File: config.mk
export PLATFORM = ihp-sg13g2
export DESIGN_NAME = bf16_operand_feeder
export DESIGN_NICKNAME = d
export VERILOG_FILES = /design/src/rtl/bf16_pkg.sv /design/src/rtl/bf16_pair_fifo.sv /design/src/rtl/bf16_operand_feeder.sv
export SDC_FILE = /design/constraint.sdc
export NUM_CORES = 1
export LEC_CHECK = 0
export ABC_AREA = 1
export BUFFER_PORTS_ARGS = -buffer_cell sg13g2_buf_2
export CAP_MARGIN = 5
export CORE_MARGIN = 20
export CORE_UTILIZATION = 59
export CTS_CLUSTER_SIZE = 8
export DETAILED_ROUTE_END_ITERATION = 8
export PLACE_DENSITY = 0.84
export SYNTH_ARGS = -nofsm -noshare
export SYNTH_HDL_FRONTEND = slang
export SYNTH_SLANG_ARGS = --single-unit
File: constraint.sdc
create_clock -name clock -period 1.42 [get_ports clock]
set_clock_uncertainty 0.2 [all_clocks]
set_input_delay 0.142 -clock clock [delete_from_list [all_inputs] [get_ports clock]]
set_output_delay 0.142 -clock clock [all_outputs]
set_load 0.05 [all_outputs]
File: src/rtl/bf16_pkg.sv
// Shared bfloat16 types, constants and feeder FSM state encoding.
// Also provides the denormal flush helper used by the operand feeder.
package bf16_pkg;

    typedef struct packed {
        logic       sign;
        logic [7:0] exp;
        logic [6:0] man;
    } bf16_t;

    localparam logic [15:0] BF16_POS_ZERO = 16'h0000;
    localparam logic [7:0]  BF16_EXP_MAX  = 8'hFF;

    typedef enum logic [1:0] {
        StWaitReady = 2'd0,
        StPhaseA    = 2'd1,
        StPhaseB    = 2'd2
    } feeder_state_e;

    // Subnormal inputs collapse to a zero that keeps the operand's sign.
    function automatic logic [15:0] bf16_flush_denorm(input logic [15:0] x);
        bf16_t v;
        v = bf16_t'(x);
        if (v.exp == 8'h00 && v.man != 7'h00) begin
            return {v.sign, 15'b0};
        end
        return x;
    endfunction

endpackage

File: src/rtl/bf16_pair_fifo.sv
// Operand-pair FIFO: 32-bit entries {a, b}, power-of-two DEPTH, registered occupancy.
// Push is refused when full and pop when empty; pointers wrap naturally.
module bf16_pair_fifo
    import bf16_pkg::*;
#(
    parameter int unsigned DEPTH = 4
) (
    input  logic                     clock,
    input  logic                     nreset,
    input  logic                     i_push,
    input  logic [31:0]              i_wdata,
    input  logic                     i_pop,
    output logic [31:0]              o_rdata,
    output logic [$clog2(DEPTH):0]   o_count,
    output logic                     o_full,
    output logic                     o_empty
);

    localparam int unsigned AW = $clog2(DEPTH);
    localparam int unsigned CW = AW + 1;
    localparam logic [CW-1:0] FULL_COUNT = CW'(DEPTH);

    logic [31:0]   r_mem [DEPTH];
    logic [AW-1:0] r_wptr;
    logic [AW-1:0] r_rptr;
    logic [CW-1:0] r_count;
    logic          w_do_push;
    logic          w_do_pop;

    assign o_full    = (r_count == FULL_COUNT);
    assign o_empty   = (r_count == '0);
    assign w_do_push = i_push & ~o_full;
    assign w_do_pop  = i_pop & ~o_empty;
    assign o_rdata   = r_mem[r_rptr];
    assign o_count   = r_count;

    always_ff @(posedge clock) begin
        if (w_do_push) begin
            r_mem[r_wptr] <= i_wdata;
        end
    end

    always_ff @(posedge clock or negedge nreset) begin
        if (!nreset) begin
            r_wptr  <= '0;
            r_rptr  <= '0;
            r_count <= '0;
        end else begin
            if (w_do_push) begin
                r_wptr <= r_wptr + AW'(1);
            end
            if (w_do_pop) begin
                r_rptr <= r_rptr + AW'(1);
            end
            if (w_do_push && !w_do_pop) begin
                r_count <= r_count + CW'(1);
            end else if (w_do_pop && !w_do_push) begin
                r_count <= r_count - CW'(1);
            end
        end
    end

endmodule

File: src/rtl/bf16_operand_feeder.sv
// Feeds queued bfloat16 operand pairs to a two-phase adder, one launch per adder_ready pulse.
// Build option BF16_FEEDER_FLUSH_DENORM_EN: flush subnormal operands to signed zero at pop.
module bf16_operand_feeder
    import bf16_pkg::*;
#(
    parameter int unsigned DEPTH = 4
) (
    input  logic                     clock,
    input  logic                     nreset,
    input  logic                     in_valid,
    output logic                     in_ready,
    input  logic [15:0]              in_a,
    input  logic [15:0]              in_b,
    input  logic                     adder_ready,
    output logic [15:0]              op_a,
    output logic [15:0]              op_b,
    output logic                     issued,
    output logic                     bubble,
    output logic [$clog2(DEPTH):0]   fifo_count,
    output logic [7:0]               bubble_cnt,
    output logic                     protocol_err
);

    feeder_state_e r_state;
    feeder_state_e w_state_next;

    logic [31:0] w_head;
    logic        w_fifo_full;
    logic        w_fifo_empty;
    logic        w_push;
    logic        w_launch;
    logic        w_pop;
    logic        w_bubble_take;
    logic        w_proto_hit;
    logic [15:0] w_next_a;
    logic [15:0] w_next_b;

    logic [15:0] r_op_a;
    logic [15:0] r_op_b;
    logic        r_issued;
    logic        r_bubble;
    logic [7:0]  r_bubble_cnt;
    logic        r_protocol_err;

    assign in_ready = ~w_fifo_full;
    assign w_push   = in_valid & in_ready;

    bf16_pair_fifo #(
        .DEPTH (DEPTH)
    ) u_fifo (
        .clock   (clock),
        .nreset  (nreset),
        .i_push  (w_push),
        .i_wdata ({in_a, in_b}),
        .i_pop   (w_pop),
        .o_rdata (w_head),
        .o_count (fifo_count),
        .o_full  (w_fifo_full),
        .o_empty (w_fifo_empty)
    );

`ifdef BF16_FEEDER_FLUSH_DENORM_EN
    assign w_next_a = bf16_flush_denorm(w_head[31:16]);
    assign w_next_b = bf16_flush_denorm(w_head[15:0]);
`else
    assign w_next_a = w_head[31:16];
    assign w_next_b = w_head[15:0];
`endif

    always_comb begin
        w_state_next = r_state;
        w_launch     = 1'b0;
        w_proto_hit  = 1'b0;
        unique case (r_state)
            StWaitReady: begin
                if (adder_ready) begin
                    w_launch     = 1'b1;
                    w_state_next = StPhaseA;
                end
            end
            StPhaseA: begin
                w_proto_hit  = adder_ready;
                w_state_next = StPhaseB;
            end
            StPhaseB: begin
                w_proto_hit  = adder_ready;
                w_state_next = StWaitReady;
            end
            default: begin
                w_state_next = StWaitReady;
            end
        endcase
    end

    // Emptiness is the registered view, so a same-cycle push into an empty FIFO still bubbles.
    assign w_pop         = w_launch & ~w_fifo_empty;
    assign w_bubble_take = w_launch & w_fifo_empty;

    always_ff @(posedge clock or negedge nreset) begin
        if (!nreset) begin
            r_state        <= StWaitReady;
            r_op_a         <= BF16_POS_ZERO;
            r_op_b         <= BF16_POS_ZERO;
            r_issued       <= 1'b0;
            r_bubble       <= 1'b0;
            r_bubble_cnt   <= 8'h00;
            r_protocol_err <= 1'b0;
        end else begin
            r_state  <= w_state_next;
            r_issued <= w_pop;
            r_bubble <= w_bubble_take;
            // Operands hold from PHASE_A until the next launch.
            if (w_launch) begin
                r_op_a <= w_pop ? w_next_a : BF16_POS_ZERO;
                r_op_b <= w_pop ? w_next_b : BF16_POS_ZERO;
            end
            if (w_bubble_take && r_bubble_cnt != 8'hFF) begin
                r_bubble_cnt <= r_bubble_cnt + 8'h01;
            end
            if (w_proto_hit) begin
                r_protocol_err <= 1'b1;
            end
        end
    end

    assign op_a         = r_op_a;
    assign op_b         = r_op_b;
    assign issued       = r_issued;
    assign bubble       = r_bubble;
    assign bubble_cnt   = r_bubble_cnt;
    assign protocol_err = r_protocol_err;

endmodule
After elaboration in Yosys (flattened, before gate mapping)
Memories as Yosys holds them, arrays and structs flattened.
Cells that the tools add are included.
{ "word_totals": {"mem_bits_rw": 128, "input_bits": 36, "ff_bits": 52, "output_inout_bits": 47, "elab_cells": 48, "mem_count": 1} }
{ "mem_list": {"columns": ["name", "depth", "width", "read_ports", "rd_ports_with_merged_regs", "wr", "line_no", "rtl"], "rows": [
  ["u_fifo.r_mem", 4, 32, 1, 0, 1, "bf16_pair_fifo.sv:23", "logic [31:0] r_mem [DEPTH];"]
]} }
{ "classes": {"eq_ne": 5, "bitwise": 7, "n_addsub": 5, "mux": 11, "reduce_logical": 9} }
{ "op_table": {"columns": ["operator", "count"], "rows": [
  ["16-bit 2-to-1 mux", 2],
  ["8-bit by 1-bit adder with 8-bit output, second input constant", 1],
  ["8-bit inequality test, second input constant", 1],
  ["3-bit 2-to-1 mux", 2],
  ["1-bit AND", 5],
  ["1-bit 2-to-1 mux", 5],
  ["2-bit by 1-bit adder with 2-bit output, second input constant", 2],
  ["2-bit one-hot mux with 2 select lines", 1],
  ["3-bit by 1-bit adder with 3-bit output, second input constant", 1],
  ["3-bit equality test, second input constant", 1],
  ["1-bit logical AND", 3],
  ["3-bit zero test", 1],
  ["3-bit by 1-bit subtractor with 3-bit output, second input constant", 1],
  ["2-bit by 1-bit equality test with 1-bit output, second input constant", 1],
  ["2-bit equality test, second input constant", 1],
  ["1-bit zero test", 2],
  ["2-bit zero test", 1],
  ["2-bit 2-to-1 mux", 1],
  ["2-bit inequality test, second input constant", 1],
  ["1-bit inverter", 2],
  ["2-bit nonzero test", 1],
  ["2-bit OR reduction", 1]
]} }

Depth between registers and ports, before layout
Gate-level depths: netlist of run 1.
{ "depth": {"ltp_word": 8, "ltp_mapped": 10, "mapped_depth_nobuf": 9} }

Hierarchy
A second synthesis of run 1 with hierarchy kept.
{ "hier_totals": {"hier_cells": 881, "area_unflattened_um2": 15032.9} }
{ "modules_own_cells": {"columns": ["module", "n_inst", "seq_area_each_um2", "cells_each", "area_per_inst_um2"], "rows": [
  ["bf16_pair_fifo", 1, 6613.5, 676, 11594.6],
  ["bf16_operand_feeder", 1, 2204.5, 205, 3438.3]
]} }

Worst setup path before layout of run 1
Ideal clock, no wire load.
{ "synth_path": {"path_type": "register -> register", "from": "reg u_fifo.r_count[0], in the netlist u_fifo.o_count[0]", "to": "mem u_fifo.r_mem[1][10]", "synth_period_minus_slack_ps": 1455, "path_slack_ps": -35, "path_stages_with_launch": 10, "arrival_ps": 1129, "required_ps": 1094, "path_buffers": 3, "setup_time_ps": 126, "path_cell_list": "dfrbpq_1 nor2_2 nand2_2 nand2_2 inv_4 nand3_1 buf_4 buf_16 buf_8 o21ai_1"} }
{ "synth_between": {"elab_chain_len": 6} }
{ "synth_lines": {"columns": ["element", "line_no", "rtl"], "rows": [
  ["start: declaration", "bf16_pair_fifo.sv:26", "logic [CW-1:0] r_count;"],
  ["start signal: assignment", "bf16_pair_fifo.sv:56", "r_count <= r_count + CW'(1);"],
  ["start signal: assignment", "bf16_pair_fifo.sv:58", "r_count <= r_count - CW'(1);"],
  ["3-bit equality test (*)", "bf16_pair_fifo.sv:30", "assign o_full = (r_count == FULL_COUNT);"],
  ["1-bit inverter (*)", "bf16_operand_feeder.sv:45", "assign in_ready = ~w_fifo_full;"],
  ["named net in_ready", "bf16_operand_feeder.sv:11", "output logic in_ready,"],
  ["1-bit AND", "bf16_operand_feeder.sv:46", "assign w_push = in_valid & in_ready;"],
  ["1-bit AND (*)", "bf16_pair_fifo.sv:32", "assign w_do_push = i_push & ~o_full;"],
  ["1-bit 2-to-1 mux (*)", "bf16_pair_fifo.sv:38", "if (w_do_push) begin"],
  ["1-bit 2-to-1 mux (implied by the code) (*)", "bf16_pair_fifo.sv:39", "r_mem[r_wptr] <= i_wdata;"],
  ["end: declaration", "bf16_pair_fifo.sv:23", null]
]} }
The timed path passes the listed nets; every way through them passes the cells marked *.

Final worst setup path of run 1
{ "layout_path": {"from": "reg u_fifo.r_count[0], in the netlist u_fifo.o_count[0]", "to": "mem u_fifo.r_mem[2][8]"} }
{ "layout_between": {"elab_chain_len": 6} }
{ "layout_lines": {"columns": ["element", "line_no"], "rows": [
  ["3-bit equality test (*)", "bf16_pair_fifo.sv:30"],
  ["1-bit inverter (*)", "bf16_pair_fifo.sv:32, bf16_operand_feeder.sv:45"],
  ["1-bit AND", "bf16_operand_feeder.sv:46"],
  ["1-bit AND (*)", "bf16_pair_fifo.sv:32"],
  ["1-bit 2-to-1 mux (*)", "bf16_pair_fifo.sv:38"],
  ["1-bit 2-to-1 mux (implied by the code) (*)", "bf16_pair_fifo.sv:39"]
]} }
Every way passes the cells marked *; elsewhere a longest branch is shown, timed or not.

==> out/qor.yml, run 1 <==
run_status:
  result_of_the_run: "finished with violations"
  violated_checks: "fanout limit"
sta:
  timing_worst_slew_pin_value_ns: 0.266
  timing.max_slew.rel_slack_pct: 89.4
  drv_fanout: 1
  finalHoldViolations: 0
  final_min_period_over_clock_period_pct: 97.3
  report.final.setup_viol: 0
  layout_setup_ws_ns: 0.0379
  final_count_of_pins_violating_max_slew: 0
  grt_setup_unrepaired: "true"
  period_needed_ns: 1.38
  achievable-frequency_mhz: 724
  whs_ns: 0.0876
placed_design:
  pre_cts_slack_ns: -0.0191
  numPlacedInstances: 1166
  buffers_on_ports: 82
  postPlaceCellArea_um2: 16800
  routabilityCongestion: 0.484
  hpwlAfterDp_um: 20100
worst_setup_path:
  worst-setup-path-type: "reg2reg"
  crit_path_start_kind: "flop"
  worst_case_reg_to_reg_path_depth: 10
  worstPathRequired_ns: 1.46
  arrival_ns: 1.42
  worstReg2RegEnd: "u_fifo.r_mem[2][8]"
  endpoint: "u_fifo.r_mem[2][8]"
  r2r-start: "u_fifo.o_count[0]"
  reg2reg_setup_slack_ns: 0.04
  maximum_fanout_along_the_worst_path: 6
  crit_path_end_kind: "flop"
  critPathLaunch: "u_fifo.o_count[0]"
routing:
  route.antenna.remaining_nets: 0
  dr_total_vias: 7163
  wl_metal2_um: 16200
  route.metal3.wl_um: 12300
  initialDrtViolationCount: 483
  remaining_drc_errors: 0
  detail_route.wl_per_cell_um: 23.5
  post_drt_via_cell_ratio: 5.65
  drt_first_pass_iters: 4
  wl_metal4_um: 1240
  drt_wl_total_um: 29800
floorplan:
  design.core.area_um2: 24800
  initial_core_utilization_pct: 61.1
  placementRows: 41
  chipWidth_um: 200
  area_of_the_die_um2: 40000
  i_o_pin_count: 83
  floorplan.die.height_um: 200
  well_tap_count: 0
final_layout:
  num-fill-cells: 948
  antennaDiodeCount: 0
  final_core_util_pct: 77.0
  drive_above_1_share_pct: 15.4
  layout.cells.most_common: "sg13g2_o21ai_1"
  area_delta_synth_final_pct: 26.1
  stdcell_count: 1267
  most-common-layout-cells: "sg13g2_o21ai_1, sg13g2_dfrbpq_1, sg13g2_inv_1, sg13g2_nand2_1, sg13g2_tiehi"
  final_layout_net_count: 1293
  stdcell_area_um2: 19100
power:
  leakage_uw: 0.520
  worst_ir_drop_vdd_uv: 31800
  cellPowerDensity_nw_per_um2: 1110
global_routing:
  track_usage_pct: 9.90
  grt_start_max_net_pins: 17
  antenna_found_initial: 0
  global_route_wire_length_before_repair_um: 46400
  overflow: 0
  vias_in_the_first_global_route: 7123
yosys:
  synth-compound-area-share_pct: 17.7
  ys_ff_latch: 180
  postSynthAreaPerCell_um2: 16.7
  ys.warnings.count: 1
  synth.yosys.seq_area_share_pct: 58.3
  synth_comb_area_leader: "compound AO/OA/AOI/OAI gates"
  synth_simple_gate_area_share_pct: 11.5
  library_cells_used_by_synthesis: 23
  netlist_instances: 906
  syn-cell-area_um2: 15100
  yosys.area_share.xor_xnor_pct: 0.672
  synth.area.mux_share_pct: 0
worst_hold_path:
  hp-start: "u_fifo.r_mem[1][24]"
  hold_class: "reg2reg"
clocking:
  clock_tree.htree_level_count: 5
  clock_tree_from_tritoncts: "built"
  cts-root-buf: "sg13g2_buf_8"
  tritoncts_num_sinks: 180
  clk_transition_reported_paths_ns: 0.03
  cts_buffers: 49
  clkLatencyLatePin_ns: 0.37
  cts-root-to-sink-buffers: 3
run:
  max_cap_viol_count: 0
## worst min-delay path by stage
stage                     depth (start not counted)                   to  slack [ns]
after global routing                              2   u_fifo.r_mem[0][2]        0.10
after CTS                                         1           r_state[1]        0.08
after detailed placement                          1           r_state[1]        0.07
after floorplan                                   0               bubble        0.04
after global placement                            1           r_state[1]        0.06
final                                             2  u_fifo.r_mem[1][24]        0.09
## per-layer routing
layer   track usage (%)  part of all wire (%)  up-vias
Metal5                0                  0.16        -
Metal4           0.0894                   4.2        2
Metal3             14.8                    41      235
Metal2             25.9                    54     3269
Metal1                -                     -     3657
## power breakdown
group / internal [uW] / switching [uW]
Combinational: 1950 / 3540
Sequential: 9860 / 812
Clock: 3370 / 1630
Total: 15200 / 5990
## critical path, cell delays in order, from the launching register on
cell and delay [ns]:
sg13g2_dfrbpq_2 0.20, sg13g2_nor2_2 0.10, sg13g2_nand2_2 0.07, sg13g2_nand2_2 0.08
sg13g2_inv_4 0.05, sg13g2_nand3_1 0.04, sg13g2_buf_4 0.10, sg13g2_buf_2 0.13
sg13g2_buf_2 0.14, sg13g2_nand2_1 0.09, sg13g2_o21ai_1 0.05
## through the flow
step / TNS, ns / power, uW
floorplan: 0 / 14400
CTS: 0 / 21000
detailed placement: -0.0191 / 15800
global route: -0.121 / 22100
global placement: 0 / 15500
finish: 0 / 21200
## cell families after synthesis
family,after synthesis
compound gates,295
xor+xnor,7
buf+inv,203
flops,180
other cells,1
simple gates,220
## registers in the layout, indices dropped and copies added, names as in the netlist
name,cells
u_fifo.r_rptr,2
u_fifo.r_mem,128
u_fifo.o_count,3
bubble,1
op_b,16
u_fifo.r_wptr,2
op_a,16
r_state,2
issued,1
bubble_cnt,8
protocol_err,1
## area by class of cell
| cell class | instances | area [um^2] | share of cell area (%) |
|---|---|---|---|
| Clock buffer | 49 | 1500 | 7.89 |
| Timing Repair Buffer | 232 | 2440 | 12.8 |
| Sequential cell | 180 | 8820 | 46.3 |
| Clock inverter | 12 | 65.3 | 0.342 |
| Inverter | 144 | 800 | 4.19 |
| Tie cell | 128 | 929 | 4.87 |
| Multi-Input combinational cell | 522 | 4510 | 23.7 |
## cell usage after synthesis, drive strengths merged
cell | count | area, um^2
xor2 | 2 | 29.0
tiehi | 1 | 7.26
nor2b | 3 | 27.2
buf | 59 | 987
nand2 | 158 | 1160
o21ai | 229 | 2080
dfrbpq | 180 | 8820
inv | 144 | 800
nor3 | 4 | 43.5
xnor2 | 5 | 72.6
nand4 | 2 | 21.8
nand2b | 4 | 36.3
nor2 | 6 | 50.8
a21oi | 66 | 599
nand3 | 43 | 390
## repair_timing
action / in CTS / in global routing
resized for setup: 5 / 29
endpoints found under the setup margin: 13 / 100
setup buffers: 0 / 5
pin swaps: 0 / 2
hold buffers: 35 / 0
endpoints found under the hold margin: 154 / 0
Note: power is estimated with default switching activity, not from simulation.
==> run 2: changes to the inputs <==
--- a/config.mk
+++ b/config.mk
@@ -6,13 +6,15 @@
 export NUM_CORES = 1
 export LEC_CHECK = 0
 export ABC_AREA = 1
-export BUFFER_PORTS_ARGS = -buffer_cell sg13g2_buf_2
 export CAP_MARGIN = 5
+export CELL_PAD_IN_SITES_DETAIL_PLACEMENT = 2
+export CELL_PAD_IN_SITES_GLOBAL_PLACEMENT = 2
 export CORE_MARGIN = 20
-export CORE_UTILIZATION = 59
+export CORE_UTILIZATION = 38
 export CTS_CLUSTER_SIZE = 8
 export DETAILED_ROUTE_END_ITERATION = 8
-export PLACE_DENSITY = 0.84
+export DONT_BUFFER_PORTS = 1
+export PLACE_DENSITY = 0.8
 export SYNTH_ARGS = -nofsm -noshare
 export SYNTH_HDL_FRONTEND = slang
 export SYNTH_SLANG_ARGS = --single-unit
==> constraint.sdc (replaced) <==
create_clock -name clock -period 1.2 [get_ports clock]
set_clock_uncertainty 0.2 [all_clocks]
set_input_delay 0.12 -clock clock [delete_from_list [all_inputs] [get_ports clock]]
set_output_delay 0.12 -clock clock [all_outputs]
set_load 0.05 [all_outputs]
==> run 2 against run 1 <==
Effect of this change: the run ends with hold timing, fanout limit, setup timing unresolved; sequential power increased by 20%; utilization decreased by 23 points; largest cell class unchanged; via count decreased by 1.5%; total power increased by 31%; worst hold slack got worse by 0.26 ns; non-clock buffer count decreased by 19; largest power group unchanged; highest routed layer is now Metal4; global-route usage decreased by 2.0 points; cell area increased by 9.9%; routed wire length increased by 32%; first-iteration DRC count decreased by 33%; cell count decreased by 1.4%.
==> out/qor.yml, run 2 (synthesis gave the netlist of run 1 again) <==
run_status:
  result_of_the_run: "finished with violations"
  violated_checks: "hold timing, fanout limit, setup timing"
worst_setup_path:
  crit_path_start_kind: "flop"
  worst-setup-path-type: "reg2reg"
  r2r-start: "u_fifo.o_count[1]"
  arrival_ns: 1.33
  worstReg2RegEnd: "u_fifo.r_mem[1][7]"
  crit_path_end_kind: "flop"
  worst_case_reg_to_reg_path_depth: 9
  worstPathRequired_ns: 1.24
  reg2reg_setup_slack_ns: -0.09
  maximum_fanout_along_the_worst_path: 5
routing:
  detail_route.wl_per_cell_um: 31.4
  route.antenna.remaining_nets: 0
  remaining_drc_errors: 0
  initialDrtViolationCount: 326
  post_drt_via_cell_ratio: 5.65
  wl_metal2_um: 24100
  drt_wl_total_um: 39200
  wl_metal4_um: 430
  drt_first_pass_iters: 4
  route.metal3.wl_um: 14800
  dr_total_vias: 7058
run:
  max_cap_viol_count: 0
global_routing:
  antenna_found_initial: 0
  global_route_wire_length_before_repair_um: 53600
  grt_start_max_net_pins: 53
  vias_in_the_first_global_route: 7586
  track_usage_pct: 7.93
  overflow: 0
clocking:
  cts-root-to-sink-buffers: 3
  clock_tree_from_tritoncts: "built"
  cts-root-buf: "sg13g2_buf_8"
  clkLatencyLatePin_ns: 0.38
  tritoncts_num_sinks: 180
  cts_buffers: 49
  clk_transition_reported_paths_ns: 0.03
  clock_tree.htree_level_count: 5
power:
  totalPowerFinal_uw: 27800
  worst_ir_drop_vdd_uv: 31100
  cellPowerDensity_nw_per_um2: 1320
  leakage_uw: 1.30
sta:
  report.final.setup_viol: 132
  timing_worst_slew_pin_value_ns: 0.276
  final_min_period_over_clock_period_pct: 107
  setup_total_negative_slack_ns: -3.53
  timing.max_slew.rel_slack_pct: 89.0
  final_count_of_pins_violating_max_slew: 0
  period_needed_ns: 1.29
  drv_fanout: 2
  layout_setup_ws_ns: -0.0871
  grt_setup_unrepaired: "true"
  finalHoldViolations: 9
  whs_ns: -0.170
  achievable-frequency_mhz: 777
placed_design:
  routabilityCongestion: 0.493
  buffers_on_ports: 0
  hpwlAfterDp_um: 23900
  pre_cts_slack_ns: -0.0521
final_layout:
  area_delta_synth_final_pct: 38.6
  final_layout_net_count: 1274
  layout.cells.most_common: "sg13g2_o21ai_1"
  final_core_util_pct: 53.5
  num-fill-cells: 2306
  most-common-layout-cells: "sg13g2_o21ai_1, sg13g2_dfrbpq_1, sg13g2_inv_1"
  antennaDiodeCount: 0
  largest_register_ff_count: 128
  drive_above_1_share_pct: 21.6
  largest-register: "u_fifo.r_mem"
floorplan:
  chipWidth_um: 240
  design.core.area_um2: 39200
  well_tap_count: 0
  initial_core_utilization_pct: 38.6
  floorplan.die.height_um: 240
  placementRows: 52
  i_o_pin_count: 83
  area_of_the_die_um2: 57400
worst_hold_path:
  hold_class: "in2reg"
  hp-start: "in_valid"
  worst_hold_path.num_cells: 3
  min_to: "u_fifo.r_wptr[0]"
==> run 2: stage by stage <==
stage,cell area (um^2),instances
after floorplan,16600,1033
after global placement,16700,1122
after detailed placement,16700,1122
after CTS,19600,1229
after global routing,21000,1249
final,21000,1249
==> run 2: worst max-delay path by stage <==
stage / from / end
after floorplan: u_fifo.o_count[0] / u_fifo.r_mem[1][10]
after global placement: bubble_cnt[0] / bubble_cnt[3]
after detailed placement: r_state[1] / op_b[13]
after CTS: u_fifo.o_count[0] / u_fifo.r_mem[3][6]
after global routing: u_fifo.o_count[1] / u_fifo.r_mem[0][16]
final: u_fifo.o_count[1] / u_fifo.r_mem[1][7]
==> run 2: layout make-up <==
type	count	area [um^2]	share of cell area [%]
sequential	180	8830	42.1
multi-input combinational	522	4850	23.1
clock buffer	50	1510	7.21
inverter	144	809	3.86
clock inverter	12	65.3	0.312
timing repair buffer	213	3960	18.9
tie	128	929	4.43
==> run 2: what timing repair did <==
| action | in CTS | in global routing |
|---|---|---|
| hold endpoints to repair | 230 | 73 |
| pin swaps | 8 | 11 |
| setup endpoints to repair | 109 | 170 |
| setup buffers | 13 | 17 |
| hold buffers | 32 | 3 |
| gates resized for setup | 78 | 121 |
==> run 2: where the power goes <==
part | internal (uW) | switching, uW
Clock | 4000 | 2090
Combinational | 3840 | 5000
Sequential | 11700 | 1150
Total | 19500 | 8240
==> run 2: per-layer routing <==
layer | vias up | share of wire (%) | GRT usage (%)
Metal3 | 58 | 38 | 11.6
Metal1 | 3625 | - | -
Metal2 | 3375 | 61 | 21.1
Metal4 | 0 | 1.1 | 0
Metal5 | - | 0 | 0
==> run 2: worst max-delay path: stages, from the launching register on <==
cell and delay (ns):
sg13g2_dfrbpq_2 0.19, sg13g2_nor2_2 0.08, sg13g2_nand2_2 0.07, sg13g2_nand2_2 0.06
sg13g2_inv_4 0.04, sg13g2_nand3_1 0.08, sg13g2_buf_4 0.15, sg13g2_buf_2 0.11
sg13g2_nand2_1 0.10, sg13g2_o21ai_1 0.07
==> run 3: changes to the inputs <==
--- a/config.mk
+++ b/config.mk
@@ -14,7 +14,7 @@
 export CTS_CLUSTER_SIZE = 8
 export DETAILED_ROUTE_END_ITERATION = 8
 export DONT_BUFFER_PORTS = 1
-export PLACE_DENSITY = 0.8
+export PLACE_DENSITY_LB_ADDON = 0.1
 export SYNTH_ARGS = -nofsm -noshare
 export SYNTH_HDL_FRONTEND = slang
 export SYNTH_SLANG_ARGS = --single-unit
==> run 3 against run 2 <==
Effect of this change: the run still ends with hold timing, fanout limit, setup timing unresolved; combinational power down 3.1%; largest cell class unchanged; highest routed layer unchanged; sequential share of layout area shrank 0.081 points; sequential power hardly changed.
==> out/qor.yml, run 3 (synthesis gave the netlist of run 1 again) <==
worst_setup_path:
  worst_path_max_delay_cell: "sg13g2_dfrbpq_2"
  worstPathCellList: "nor2_2 -> nand2_2 -> nand2_2 -> inv_4 -> nand3_1 -> buf_4 -> buf_16 -> buf_16 -> nand2_2 -> o21ai_1"
  timing.critical_path.max_delay_family: "buffers and inverters"
  crit_path_max_incr_delay_ns: 0.19
  crit_path_end_kind: "flop"
  arrival_ns: 1.30
  critPathLaunch: "u_fifo.o_count[0]"
  crit_path_start_kind: "flop"
  number_of_buffers_and_inverters_on_the_critical_path: 4
  cp_common_cell: "sg13g2_nand2_2"
  worstPathRequired_ns: 1.23
  maximum_fanout_along_the_worst_path: 8
  r2r-start: "u_fifo.o_count[0]"
  worst-setup-path-type: "reg2reg"
routing:
  wl_metal2_um: 19800
  initialDrtViolationCount: 209
  dr_total_vias: 6729
  wl_metal4_um: 158
  post_drt_via_cell_ratio: 5.36
  route.antenna.remaining_nets: 0
  drt_wl_total_um: 34100
  drt_first_pass_iters: 4
  detail_route.wl_per_cell_um: 27.1
  remaining_drc_errors: 0
  route.metal3.wl_um: 14100
floorplan:
  floorplan.die.height_um: 240
  initial_core_utilization_pct: 38.6
  placementRows: 52
  design.core.area_um2: 39200
  i_o_pin_count: 83
  chipWidth_um: 240
  area_of_the_die_um2: 57400
  well_tap_count: 0
clocking:
  cts_buffers: 49
  tritoncts_num_sinks: 180
  clkLatencyLatePin_ns: 0.37
  cts-root-buf: "sg13g2_buf_8"
  clock_tree.htree_level_count: 5
  clock_tree_from_tritoncts: "built"
  cts-root-to-sink-buffers: 3
  clk_transition_reported_paths_ns: 0.03
final_layout:
  largest_register_ff_count: 128
  largest-register: "u_fifo.r_mem"
  area_delta_synth_final_pct: 38.9
  drive_above_1_share_pct: 21.4
  final_layout_net_count: 1280
  final_core_util_pct: 53.6
  stdcell_count: 1255
  antennaDiodeCount: 0
  most-common-layout-cells: "sg13g2_o21ai_1, sg13g2_dfrbpq_1, sg13g2_inv_1"
  layout.cells.most_common: "sg13g2_o21ai_1"
sta:
  whs_ns: -0.153
  report.final.setup_viol: 121
  drv_fanout: 2
  period_needed_ns: 1.27
  final_count_of_pins_violating_max_slew: 0
  layout_setup_ws_ns: -0.0661
  finalHoldViolations: 10
  achievable-frequency_mhz: 790
  timing_worst_slew_pin_value_ns: 0.283
  final_min_period_over_clock_period_pct: 106
  grt_setup_unrepaired: "true"
  timing.max_slew.rel_slack_pct: 88.7
placed_design:
  pre_cts_slack_ns: -0.261
  numPlacedInstances: 1133
  buffers_on_ports: 0
  hpwlAfterDp_um: 23400
  routabilityCongestion: 0.493
worst_hold_path:
  hold_class: "in2reg"
  hp-start: "in_valid"
run_status:
  violated_checks: "hold timing, fanout limit, setup timing"
  result_of_the_run: "finished with violations"
run:
  max_cap_viol_count: 0
global_routing:
  overflow: 0
  antenna_found_initial: 0
  global_route_wire_length_before_repair_um: 51300
  vias_in_the_first_global_route: 7366
  track_usage_pct: 7.63
  grt_start_max_net_pins: 53
power:
  worst_ir_drop_vdd_uv: 23500
  leakage_uw: 1.29
  cellPowerDensity_nw_per_um2: 1300
==> run 3: cell count changes in the layout (fill, tap and decap cells not counted), moves of 2 or more <==
cell	delta
sg13g2_buf_4	-2
sg13g2_buf_8	+3
sg13g2_nand2_2	+2
sg13g2_nand2_1	-2
sg13g2_buf_2	-4
sg13g2_buf_1	+10
==> run 3: path summary, 6_finish.rpt <==
check / endpoint / slack (ns) / cells after the start
hold / removal: u_fifo.r_wptr[0] / -0.15 / 3
hold reg to reg: u_fifo.r_mem[0][25] / 0.08 / 2
max in group asynchronous: op_b[9] / 0.51 / 2
min in group asynchronous: op_a[10] / 0.24 / 2
setup reg to reg: u_fifo.r_mem[3][8] / -0.07 / 10
setup / recovery: u_fifo.r_mem[3][8] / -0.07 / 10
==> run 3: power by group <==
part | total [uW] | switching [uW] | internal (uW)
Clock | 5980 | 1980 | 4000
Sequential | 12700 | 1020 | 11700
Combinational | 8570 | 4680 | 3880
Total | 27200 | 7680 | 19600
==> run 3: per-layer routing <==
layer   share of wire, %  global-route usage (%)  up-vias
Metal3                41                    12.1       21
Metal4              0.46                       0        0
Metal2                58                    19.2     3074
Metal1                 -                       -     3634
Metal5                 0                       0        -
==> run 3: worst register-to-register path, delay by kind of cell (launching register included) <==
family	cells	stage delay (ns)
simple gates	5	0.34
compound gates	1	0.06
buf+inv	4	0.34
flops	1	0.19
==> run 3: timing repair <==
| item | in CTS | in global routing |
|---|---|---|
| gates resized for setup | 81 | 94 |
| setup endpoints to repair | 95 | 169 |
| endpoints found under the hold margin | 226 | 64 |
| pin swaps | 8 | 11 |
| hold buffers | 32 | 3 |
| setup buffers | 11 | 15 |
==> run 3: layout make-up <==
class | instances | area [um^2]
tie cells | 128 | 929
flip-flops and latches | 180 | 8830
multi-input cells | 522 | 4870
repair buffers | 219 | 4000
fillers | 2329 | 18200
inverters | 144 | 802
clock inverters | 12 | 65.3
clock buffers | 50 | 1510
==> run 3: through the flow <==
step	cell area (um^2)	total power (uW)	setup TNS [ns]
detailed placement	17000	19500	-2.71
CTS	19900	26300	-1.63
floorplan	16600	17600	-18.39
global route	21000	28700	-15.40
finish	21000	27200	-2.54
global placement	17000	19200	-0.437
